$ cat config.mk
export PLATFORM = asap7
export DESIGN_NAME = alu_exec_unit_flat
export DESIGN_NICKNAME = d
export VERILOG_FILES = /design/src/rtl/alu_exec_unit_if.sv /design/src/rtl/alu_exec_unit.sv /design/src/flat_wrapper.sv
export SDC_FILE = /design/constraint.sdc
export NUM_CORES = 1
export LEC_CHECK = 0
export ABC_AREA = 1
export BUFFER_PORTS_ARGS = -buffer_cell BUFx2_ASAP7_75t_R
export CORE_ASPECT_RATIO = 0.9
export CORE_MARGIN = 1
export CORE_UTILIZATION = 57
export CORNER = TC
export CTS_BUF_LIST = BUFx16f_ASAP7_75t_R
export DETAILED_ROUTE_END_ITERATION = 16
export PLACE_DENSITY = 0.81
export SYNTH_ARGS = -nofsm -noshare
export SYNTH_HDL_FRONTEND = slang
export SYNTH_SLANG_ARGS = --single-unit
$ cat constraint.sdc
# times in ps, capacitances in fF
create_clock -name clk_i -period 460 [get_ports clk_i]
set_input_delay 69 -clock clk_i [delete_from_list [all_inputs] [get_ports clk_i]]
set_output_delay 69 -clock clk_i [all_outputs]
set_load 2 [all_outputs]
$ cat src/rtl/alu_exec_unit_if.sv
// Operand/result handshake bundle for alu_exec_unit.
// The master offers operations and consumes results; the slave is the execute unit.
interface alu_exec_unit_if #(
    parameter int unsigned XLEN = 32
) ();
    logic            in_valid;
    logic            in_ready;
    logic [3:0]      alu_op;
    logic [XLEN-1:0] src_a;
    logic [XLEN-1:0] src_b;
    logic            out_valid;
    logic            out_ready;
    logic [XLEN-1:0] result;
    logic            zero;

    modport master (
        output in_valid, alu_op, src_a, src_b, out_ready,
        input  in_ready, out_valid, result, zero
    );

    modport slave (
        input  in_valid, alu_op, src_a, src_b, out_ready,
        output in_ready, out_valid, result, zero
    );
endinterface

$ cat src/rtl/alu_exec_unit.sv
// Execute-stage ALU: single-cycle add/logic/compare ops, iterative shifter
// moving SHIFT_STEP bit positions per cycle, valid/ready on both sides.
module alu_exec_unit #(
    parameter int unsigned XLEN       = 32,
    parameter int unsigned SHIFT_STEP = 1
) (
    input  logic             clk_i,
    input  logic             rst_ni,
    input  logic             flush_i,
    alu_exec_unit_if.slave   bus_io
);
    localparam int unsigned    ShW  = $clog2(XLEN);
    localparam logic [ShW-1:0] Step = ShW'(SHIFT_STEP);

    localparam logic [3:0] OpAdd   = 4'b0000;
    localparam logic [3:0] OpSub   = 4'b0001;
    localparam logic [3:0] OpAnd   = 4'b0010;
    localparam logic [3:0] OpOr    = 4'b0011;
    localparam logic [3:0] OpXor   = 4'b0100;
    localparam logic [3:0] OpSlt   = 4'b0101;
    localparam logic [3:0] OpSltu  = 4'b0110;
    localparam logic [3:0] OpSll   = 4'b0111;
    localparam logic [3:0] OpSrl   = 4'b1000;
    localparam logic [3:0] OpSra   = 4'b1001;
    localparam logic [3:0] OpClear = 4'b1010;
    localparam logic [3:0] OpPass  = 4'b1111;

    typedef enum logic [1:0] {StIdle, StShift, StDone} state_e;

    state_e          state_q, state_d;
    logic [XLEN-1:0] acc_q, acc_d;
    logic [ShW-1:0]  cnt_q, cnt_d;
    logic [3:0]      op_q, op_d;
    logic [XLEN-1:0] result_q, result_d;
    logic            zero_q, zero_d;

    logic            accept;
    logic            is_shift;
    logic [ShW-1:0]  amt;
    logic [ShW-1:0]  k;
    logic [XLEN-1:0] alu_res;
    logic [XLEN-1:0] shifted;

    assign bus_io.in_ready  = (state_q == StIdle) || (state_q == StDone && bus_io.out_ready);
    assign bus_io.out_valid = (state_q == StDone);
    assign bus_io.result    = result_q;
    assign bus_io.zero      = zero_q;

    // Flush wins over a simultaneous offer, so the op is never taken.
    assign accept   = bus_io.in_valid && bus_io.in_ready && !flush_i;
    assign amt      = bus_io.src_b[ShW-1:0];
    assign is_shift = (bus_io.alu_op == OpSll) || (bus_io.alu_op == OpSrl) ||
                      (bus_io.alu_op == OpSra);

    // Shift ops reach this path only with a zero amount, so they pass A through.
    always_comb begin
        alu_res = '0;
        case (bus_io.alu_op)
            OpAdd:   alu_res = bus_io.src_a + bus_io.src_b;
            OpSub:   alu_res = bus_io.src_a - bus_io.src_b;
            OpAnd:   alu_res = bus_io.src_a & bus_io.src_b;
            OpOr:    alu_res = bus_io.src_a | bus_io.src_b;
            OpXor:   alu_res = bus_io.src_a ^ bus_io.src_b;
            OpSlt:   alu_res = {{(XLEN-1){1'b0}},
                                $signed(bus_io.src_a) < $signed(bus_io.src_b)};
            OpSltu:  alu_res = {{(XLEN-1){1'b0}}, bus_io.src_a < bus_io.src_b};
            OpSll, OpSrl, OpSra, OpPass: alu_res = bus_io.src_a;
            OpClear: alu_res = bus_io.src_a & ~bus_io.src_b;
            default: alu_res = '0;
        endcase
    end

    // The accumulator keeps A's sign bit for sra, so an arithmetic step fills correctly.
    always_comb begin
        k = (cnt_q < Step) ? cnt_q : Step;
        case (op_q)
            OpSll:   shifted = acc_q << k;
            OpSrl:   shifted = acc_q >> k;
            default: shifted = $signed(acc_q) >>> k;
        endcase
    end

    always_comb begin
        state_d  = state_q;
        acc_d    = acc_q;
        cnt_d    = cnt_q;
        op_d     = op_q;
        result_d = result_q;
        zero_d   = zero_q;

        if (flush_i) begin
            state_d = StIdle;
        end else begin
            unique case (state_q)
                StIdle, StDone: begin
                    if (state_q == StDone && bus_io.out_ready) begin
                        state_d = StIdle;
                    end
                    if (accept) begin
                        if (is_shift && amt != '0) begin
                            acc_d   = bus_io.src_a;
                            cnt_d   = amt;
                            op_d    = bus_io.alu_op;
                            state_d = StShift;
                        end else begin
                            result_d = alu_res;
                            zero_d   = (alu_res == '0);
                            state_d  = StDone;
                        end
                    end
                end
                StShift: begin
                    acc_d = shifted;
                    cnt_d = cnt_q - k;
                    if (cnt_q == k) begin
                        result_d = shifted;
                        zero_d   = (shifted == '0);
                        state_d  = StDone;
                    end
                end
                default: state_d = StIdle;
            endcase
        end
    end

    always_ff @(posedge clk_i or negedge rst_ni) begin
        if (!rst_ni) begin
            state_q  <= StIdle;
            acc_q    <= '0;
            cnt_q    <= '0;
            op_q     <= '0;
            result_q <= '0;
            zero_q   <= 1'b1;
        end else begin
            state_q  <= state_d;
            acc_q    <= acc_d;
            cnt_q    <= cnt_d;
            op_q     <= op_d;
            result_q <= result_d;
            zero_q   <= zero_d;
        end
    end
endmodule

$ cat src/flat_wrapper.sv
// flat-port wrapper written by rule: the top's interface ports become plain ports
module alu_exec_unit_flat 
#(
    parameter int unsigned XLEN       = 32,
    parameter int unsigned SHIFT_STEP = 1
)
  (clk_i, rst_ni, flush_i, bus_io_in_valid, bus_io_alu_op, bus_io_src_a, bus_io_src_b, bus_io_out_ready, bus_io_in_ready, bus_io_out_valid, bus_io_result, bus_io_zero);
  alu_exec_unit_if #(.XLEN(XLEN)) bus_io_i ();
  input  logic clk_i;
  input  logic rst_ni;
  input  logic flush_i;
  input wire logic [$bits(bus_io_i.in_valid)-1:0] bus_io_in_valid;
  input wire logic [$bits(bus_io_i.alu_op)-1:0] bus_io_alu_op;
  input wire logic [$bits(bus_io_i.src_a)-1:0] bus_io_src_a;
  input wire logic [$bits(bus_io_i.src_b)-1:0] bus_io_src_b;
  input wire logic [$bits(bus_io_i.out_ready)-1:0] bus_io_out_ready;
  output wire logic [$bits(bus_io_i.in_ready)-1:0] bus_io_in_ready;
  output wire logic [$bits(bus_io_i.out_valid)-1:0] bus_io_out_valid;
  output wire logic [$bits(bus_io_i.result)-1:0] bus_io_result;
  output wire logic [$bits(bus_io_i.zero)-1:0] bus_io_zero;
  assign bus_io_i.in_valid = bus_io_in_valid;
  assign bus_io_i.alu_op = bus_io_alu_op;
  assign bus_io_i.src_a = bus_io_src_a;
  assign bus_io_i.src_b = bus_io_src_b;
  assign bus_io_i.out_ready = bus_io_out_ready;
  assign bus_io_in_ready = bus_io_i.in_ready;
  assign bus_io_out_valid = bus_io_i.out_valid;
  assign bus_io_result = bus_io_i.result;
  assign bus_io_zero = bus_io_i.zero;
  alu_exec_unit #(.XLEN(XLEN), .SHIFT_STEP(SHIFT_STEP)) u_core (.clk_i(clk_i), .rst_ni(rst_ni), .flush_i(flush_i), .bus_io(bus_io_i));
endmodule
==> flow_summary.ini, run 1 <==
[synthesis]
yosys.area.top_type = DFFASRHQNx1
synth_ff_type = DFFASRHQNx1
yosys.area_share.simple_pct = 31.64
yosys.area_share.xor_xnor_pct = 6.113
synth_seq_cells = 76
synth_comb_area_leader = compound AO/OA/AOI/OAI gates
yosysWarnings = 1
synth.area.top_cells = DFFASRHQNx1 15%, NOR2x1 11%, OAI21x1 10%
synth_common_cells = 277 x INVx1, 237 x NOR2x1, 222 x NAND2x1, 173 x AO21x1, 171 x OAI21x1
synth_compound_area_share_pct = 35.50
synth_cells = 1813
yosys.area_share.adder_pct = 1.210
post_synth.cell_area_avg_sq_um = 0.1056
synth_area_sq_um = 191.5
seq_area_frac_synth_pct = 15.04
yosysMostFrequentCell = INVx1
synth_top_area_share_pct = 15.04
synth.distinct_cells = 42
async_reset_ff_share_pct = 100.0

[global_route]
grt_usage_pct = 15.85
overflow = 0
grt_pass1_wl_mm = 8.355
grt_pass1_vias = 15710
grt_max_degree = 42

[timing]
timing.hold.ws_ps = 50.83
slew_headroom_pct = 46.40
tightest_slew_ps = 171.5
rsz0062_at_grt = true
period_share_pct = 98.05
setup_tns_ps = 0
layout_min_cycle_time_ps = 451.0
drv_slew = 0
finClkSkew_ps = 5.235
fmax_mhz = 2217
finalWorstSetupSlack_ps = 8.956
hold_violations = 0
report.final.setup_viol = 0

[drt]
route.m4.wl_mm = 1.038
drt_wl_total_mm = 5.544
wl_per_cell_um = 2.396
routed_via_density = 7.660
wl_m2_mm = 1.678
drc_errors = 0
first_pass_iters = 4
postRouteAntennaNets = 0
wl_m3_mm = 2.621
vias = 17730
drt_iter0_markers = 404

[critical_path]
required_ps = 486
worst_path_largest_cell_delay_ps = 40
worstPathMaxFanout = 2
reg2regPathDepth = 10
reg2reg_to = u_core.bus_io.zero
crit_top_cell = AOI21x1
worstPathArrival_ps = 477
slowest_stage = OA211x2
path_cells = BUFx6f, INVx3, NOR2x2, NAND2x1, AOI21x1, NOR2x1, OAI21x1, AOI21x1, AOI21x1, OR4x1, OA211x2, FAx1, AO21x1, AO221x1, AOI21x1, NAND3x1, NOR3x1, NAND3x1, AOI21x1
cp_num_buf_inv = 2
reg2reg_from = u_core.cnt_q[1]
critPathLaunch = bus_io_src_b[0]
crit_family = compound AO/OA/AOI/OAI gates
critical_path_class = input pin to flip-flop
critPathLaunchType = input pin
rrSetupSlack_ps = 54
cp-end-kind = flip-flop

[clock_tree]
cts_tree = done
clockBufferDepth = 2
clock_latency_ps = 50
holdBufCountCts = 0
root_buffer = BUFx16f
h-tree-depth = 3
clk_transition_reported_paths_ps = 12
numCtsBuffers = 9
cts.sinks = 76

[cells_and_area]
syn_to_final_growth_pct = 19.94
drive_above_1_share_pct = 31.56
final_nets = 2257
fin_area_sq_um = 229.7
num_antenna_cells = 0

[floorplanning]
die_h_um = 19.39
dieArea_sq_um = 413.4
dieWidth_um = 21.32
row_count = 64
io_pins = 108
initial_core_util_pct = 57.50
coreArea_sq_um = 333.1

[power_and_ir_drop]
combPwrFrac_pct = 59.6
p_leak_uw = 0.1799
internal_power_uw = 752.1
clkPwrFrac_pct = 18.0
irDropWorstVdd_mv = 3.498
power_density_nw_per_um2 = 5796
switching_power_uw = 579.2
swShare_pct = 43.50
p_seq_share_pct = 22.3

[placed_design]
dpl-instance-area_sq_um = 221.4
post-place-ws_ps = -60.83
place_congestion = 0.6644
port_buffers = 107
dpl.hpwl_mm = 4.677

[status]
status = complete, no violations

[min_path]
worstHoldPathType = input pin to async pin

[job]
maxCapViolCount = 0
state kept, by name (all words and copies together), names as in the netlist:
register / count
u_core.op_q: 4
u_core.cnt_q: 5
u_core.acc_q: 32
u_core.state_q: 2
u_core.bus_io.result: 32
u_core.bus_io.zero: 1
metrics by stage:
| step | power [uW] | util (%) | instances |
|---|---|---|---|
| floorplan | 890.8 | - | 1888 |
| global placement | 1055 | 66.46 | 2276 |
| detailed placement | 1066 | 66.46 | 2276 |
| CTS | 1307 | 67.76 | 2292 |
| global route | 1366 | 68.96 | 2314 |
| finish | 1332 | 68.96 | 2314 |
area by class of cell:
type / instances / area, sq um
Clock inverter: 7 / 1.312
Multi-Input combinational cell: 1357 / 143.7
Tap cell: 128 / 3.732
Fill cell: 1714 / 103.4
Tie cell: 76 / 3.324
Inverter: 287 / 12.95
Timing Repair Buffer: 374 / 33.04
Sequential cell: 76 / 28.81
Clock buffer: 9 / 2.887
cell usage in the layout (no fill, tap or decap), types with 6 or more instances in the layout:
cell type	count
AND2x2	89
AND3x1	13
AND4x1	6
AO21x1	173
AO221x1	12
AO32x1	22
AOI21x1	152
AOI22x1	18
BUFx16f	9
BUFx2	82
BUFx3	269
BUFx4f	8
BUFx6f	11
DFFASRHQNx1	76
INVx1	262
INVx2	24
MAJx2	13
NAND2x1	215
NAND2x2	18
NAND3x1	20
NOR2x1	226
NOR2x2	17
NOR3x1	14
OA211x2	7
OA21x2	42
OA22x2	9
OAI21x1	171
OR2x2	6
OR3x1	17
OR4x1	6
TIEHIx1	76
XNOR2x2	15
XOR2x2	58
cells by family after synthesis:
logic type / after synthesis
other: 1
AO/OA/AOI/OAI: 618
adder cells (fa/ha/maj): 16
flip-flops: 76
AND/OR/NAND/NOR: 650
buffers and inverters: 379
XOR/XNOR: 73
what timing repair did:
item,in CTS,in global routing
gates resized for setup,3,70
pin swaps,1,49
setup buffers,0,22
endpoints found under the setup margin,2,2
hold endpoints to repair,0,0
gates cloned,0,0
how the worst max path moves through the flow:
stage                         endpoint  cells after the start
floorplan           u_core.bus_io.zero                     18
global placement    u_core.bus_io.zero                     19
detailed placement  u_core.bus_io.zero                     19
CTS                 u_core.bus_io.zero                     19
global route        u_core.bus_io.zero                     18
finish              u_core.bus_io.zero                     19
metal layers:
metal  vias up  track usage (%)  share of wire (%)
M7           -                0              0.036
M6           2                0              0.054
M5           4            3.677                3.6
M4         168            5.522                 19
M3        1791            31.46                 47
M2        9201            36.55                 30
M1        6559                -                  -
power by group through the flow:
stage	logic, uW	registers (uW)	clock network, uW
global route	820	300	246
detailed placement	767	299	0
CTS	771	297	239
floorplan	597	294	0
global placement	757	298	0
finish	794	297	240
(Power assumes the default switching activity.)
==> run 2, diff against run 1 <==
- BUFFER_PORTS_ARGS: -buffer_cell BUFx2_ASAP7_75t_R -> -buffer_cell BUFx4_ASAP7_75t_R
==> run 2 against run 1 <==
Critical path depth is 1 lower. Sequential cell count stayed put. Combinational power is 3.7% higher. Cell count is 0.39% higher. Critical path type unchanged. Utilization is 1.3 points higher. Global-route usage is 0.25 points higher. Clock power hardly changed. Via count hardly changed. First-iteration DRC count is 10% lower. Largest power group unchanged. Non-clock buffer count is 9 higher.
==> flow_summary.ini, run 2 (same netlist as run 1, synthesis figures left out) <==
[cells_and_area]
fin_cells = 2323
drive_above_1_share_pct = 32.16
final_util_pct = 70.24
syn_to_final_growth_pct = 22.16
final_common_cell = BUFx3
num_antenna_cells = 0
final_nets = 2266
final_cell_mix = 264 x BUFx3, 261 x INVx1, 222 x NOR2x1, 213 x NAND2x1, 173 x AO21x1

[critical_path]
required_ps = 487
critPathLaunch = bus_io_src_a[16]
worstPathMaxFanout = 3
worstPathArrival_ps = 479
critical_path_class = input pin to flip-flop
reg2reg_from = u_core.cnt_q[2]
rrSetupSlack_ps = 47
reg2regPathDepth = 11
cp-end-kind = flip-flop
critPathLaunchType = input pin
reg2reg_to = u_core.bus_io.zero

[placed_design]
dpl.hpwl_mm = 4.708
place_congestion = 0.6630
post-place-ws_ps = -68.05
port_buffers = 107
place_inst = 2286

[global_route]
grt_util_m4_pct = 5.747
use_m2_pct = 36.63
grt_usage_pct = 16.11
overflow = 0
grt_pass1_wl_mm = 8.454
grt-busiest-layer = M2
grt_use_m3_pct = 32.68
grt_max_degree = 77
grt_pass1_vias = 15660

[timing]
fmax_mhz = 2212
drv_slew = 0
tightest_slew_ps = 228.7
finalWorstSetupSlack_ps = 7.905
layout_min_cycle_time_ps = 452.1
rsz0062_at_grt = true
timing.hold.ws_ps = 47.49
hold_violations = 0
finClkSkew_ps = 4.231
report.final.setup_viol = 0
slew_headroom_pct = 28.54
period_share_pct = 98.28

[clock_tree]
root_buffer = BUFx16f
clk_transition_reported_paths_ps = 12
clock_latency_ps = 49
clockBufferDepth = 2
numCtsBuffers = 9
cts.sinks = 76
h-tree-depth = 3
holdBufCountCts = 0
cts_tree = done

[drt]
drc_errors = 0
routed_via_density = 7.627
route.m4.wl_mm = 1.028
wl_m2_mm = 1.702
wl_m3_mm = 2.728
drt_wl_total_mm = 5.643
drt_iter0_markers = 362
postRouteAntennaNets = 0
wl_per_cell_um = 2.429
first_pass_iters = 4
vias = 17720

[min_path]
worstHoldPathType = input pin to async pin

[job]
maxCapViolCount = 0

[power_and_ir_drop]
power_density_nw_per_um2 = 5823
power_uw = 1362
p_leak_uw = 0.1879
irDropWorstVdd_mv = 4.075

[status]
status = complete, no violations

[floorplanning]
coreArea_sq_um = 333.1
initial_core_util_pct = 57.50
io_pins = 108
dieWidth_um = 21.32
dieArea_sq_um = 413.4
row_count = 64
die_h_um = 19.39
==> run 2: changes by cell type in the layout (fill, tap and decap cells not counted), sizes merged <==
cell,previous run,this run
BUF,383,392
INV,291,293
CKINVDC,3,1
==> run 2: how the worst max path moves through the flow <==
stage | to | slack (ps) | depth (start not counted)
after floorplan | u_core.bus_io.zero | -35 | 18
after global placement | u_core.bus_io.zero | -51 | 19
after detailed placement | u_core.bus_io.zero | -68 | 19
after CTS | u_core.bus_io.zero | 0.06 | 19
after global routing | u_core.bus_io.zero | -2 | 19
final | u_core.bus_io.zero | 8 | 18
==> run 2: what timing repair did <==
action                                  CTS  global route
setup buffers                             2            19
resized for setup                        13            67
pin swaps                                23            60
endpoints found under the setup margin    2             2
==> run 2: metrics by stage <==
stage / instance area (sq um) / TNS (ps)
floorplan: 196.0 / -60.16
finish: 234.0 / 0
global placement: 225.6 / -112.7
detailed placement: 225.6 / -148.8
global route: 234.0 / -1.994
CTS: 230.0 / 0
==> run 2: worst max-delay path, stage by stage <==
cell and delay [ps]:
BUFx6f 15, XOR2x2 32, INVx3 13, AOI21x1 16
OAI21x1 19, AOI21x1 18, OAI21x1 19, AOI21x1 15
OR4x1 35, OA211x2 41, FAx1 42, AO21x1 25
AO221x1 33, AOI21x1 22, NAND3x1 15, NOR3x1 17
NAND3x1 14, AOI21x1 13
==> run 2: per-layer routing <==
metal	vias to the layer above	share of wire (%)
M1	6578	-
M2	9209	30
M3	1746	48
M4	183	18
M5	2	3.3
M6	0	0
M7	-	0
==> run 2: final cells by class <==
class | count | area (sq um)
Tie cell | 76 | 3.324
Tap cell | 128 | 3.732
Multi-Input combinational cell | 1357 | 144.0
Inverter | 287 | 13.01
Sequential cell | 76 | 28.81
Clock inverter | 7 | 0.9185
Fill cell | 1674 | 99.14
Timing Repair Buffer | 383 | 37.28
Clock buffer | 9 | 2.887
==> run 2: where the power goes <==
group          total (uW)  switching (uW)  internal, uW
registers             297            39.2           258
clock network         241            98.1           143
logic                 823             448           375
total                1360             585           777
==> run 3, diff against run 2 <==
- PLACE_DENSITY: 0.81 -> not set
- PLACE_DENSITY_LB_ADDON: not set -> 0.12
==> run 3 against run 2 <==
Final area is 0.77% lower. Sequential power is essentially flat. First-iteration DRC count shrank 22%. Utilization decreased by 0.54 points.
==> flow_summary.ini, run 3 (same netlist as run 1, synthesis figures left out) <==
[floorplanning]
initial_core_util_pct = 57.50
coreArea_sq_um = 333.1
die_h_um = 19.39
row_count = 64
dieWidth_um = 21.32
dieArea_sq_um = 413.4
io_pins = 108

[timing]
finClkSkew_ps = 5.538
period_share_pct = 97.89
slew_headroom_pct = 37.90
drv_slew = 0
rsz0062_at_grt = true
report.final.setup_viol = 0
layout_min_cycle_time_ps = 450.3
tightest_slew_ps = 198.7
fmax_mhz = 2221
hold_violations = 0

[status]
status = complete, no violations

[global_route]
grt_max_degree = 77
overflow = 0
grt_pass1_wl_mm = 8.417
grt_pass1_vias = 15400
grt_usage_pct = 16.18

[min_path]
min_from = u_core.bus_io.result[29]
whs_endpoint = u_core.bus_io.result[29]
worstHoldPathType = flip-flop to flip-flop
whs_path_depth = 1

[critical_path]
critPathLaunchType = input pin
crit_family = compound AO/OA/AOI/OAI gates
worstPathArrival_ps = 478
required_ps = 487
critical_path_class = input pin to flip-flop
slowest_stage = FAx1
cp-end-kind = flip-flop
cp_num_buf_inv = 1
reg2regPathDepth = 10
crit_top_cell = AOI21x1
worstPathMaxFanout = 3
rrSetupSlack_ps = 59
path_cells = BUFx4, XNOR2x2, AOI21x1, OAI21x1, AOI21x1, OAI21x1, AOI21x1, OR4x1, OA211x2, FAx1, AO21x1, AO221x1, AOI21x1, NAND3x1, NOR3x1, NAND3x1, AOI21x1
reg2reg_to = u_core.bus_io.zero
worst_path_largest_cell_delay_ps = 41
reg2reg_from = u_core.cnt_q[2]

[cells_and_area]
fin_cells = 2321
syn_to_final_growth_pct = 21.22
num_antenna_cells = 0
final_util_pct = 69.70
final_common_cell = INVx1
final_cell_mix = 266 x INVx1, 262 x BUFx3, 226 x NOR2x1, 213 x NAND2x1, 173 x AO21x1
drive_above_1_share_pct = 31.69
fillers = 1943
final_nets = 2264

[drt]
vias = 17650
drc_errors = 0
drt_wl_total_mm = 5.610
drt_iter0_markers = 281
first_pass_iters = 4
routed_via_density = 7.602
postRouteAntennaNets = 0
wl_per_cell_um = 2.417

[placed_design]
dpl.hpwl_mm = 4.731
port_buffers = 107
place_inst = 2284
place_congestion = 0.6769

[clock_tree]
clock_latency_ps = 51
cts.sinks = 76
root_buffer = BUFx16f
holdBufCountCts = 0
clk_transition_reported_paths_ps = 11
h-tree-depth = 3
clockBufferDepth = 2
cts_tree = done
numCtsBuffers = 9

[job]
maxCapViolCount = 0

[power_and_ir_drop]
p_leak_uw = 0.1855
irDropWorstVdd_mv = 3.532
power_density_nw_per_um2 = 5764
==> run 3: report_power, final <==
group,leakage (uW),internal [uW],switching (uW),total (uW)
Clock,0.00504,139,88.7,227
Combinational,0.167,372,442,814
Sequential,0.0132,258,38.4,297
Total,0.186,769,569,1340
==> run 3: through the flow <==
step / hold WS (ps) / power [uW] / cell area [sq um] / worst slack [ps] / TNS, ps
3_3_place_gp: 56.68 / 1085 / 225.3 / -59.40 / -128.3
5_1_grt: 55.91 / 1379 / 232.2 / -5.044 / -5.044
2_1_floorplan: 42.33 / 890.8 / 196.0 / -35.15 / -60.16
3_5_place_dp: 56.93 / 1093 / 225.3 / -71.89 / -154.6
4_1_cts: 56.71 / 1321 / 229.2 / 0.8535 / 0
6_report: 55.94 / 1338 / 232.2 / 9.726 / 0
==> run 3: worst max path at each step <==
stage	start	to	slack, ps	depth (start not counted)
6_report	bus_io_src_b[12]	u_core.bus_io.zero	10	17
5_1_grt	bus_io_src_a[4]	u_core.bus_io.zero	-5	18
4_1_cts	bus_io_src_b[26]	u_core.bus_io.zero	0.9	20
3_5_place_dp	bus_io_src_a[18]	u_core.bus_io.zero	-72	19
3_3_place_gp	bus_io_src_a[18]	u_core.bus_io.zero	-59	19
2_1_floorplan	bus_io_src_b[3]	u_core.bus_io.zero	-35	18
==> run 3: layout make-up <==
class / instances / area (sq um) / share of cell area, %
Multi-Input combinational cell: 1357 / 143.8 / 61.93
Timing Repair Buffer: 381 / 36.22 / 15.60
Sequential cell: 76 / 28.81 / 12.41
Inverter: 287 / 12.96 / 5.583
Tap cell: 128 / 3.732 / 1.608
Tie cell: 76 / 3.324 / 1.432
Clock buffer: 9 / 2.887 / 1.243
Clock inverter: 7 / 0.4520 / 0.1947
==> run 3: metal layers <==
metal	up-vias	wire length (um)	GRT usage, %
M1	6573	-	-
M2	9453	1966	39.54
M3	1495	2659	32.19
M4	122	850	4.369
M5	2	133	2.448
M6	0	0	0
M7	-	0	0
==> run 3: timing repair <==
item,CTS,global route
hold endpoints to repair,0,0
pin swaps,7,52
setup endpoints to repair,2,2
gates resized for setup,3,53
setup buffers,4,17
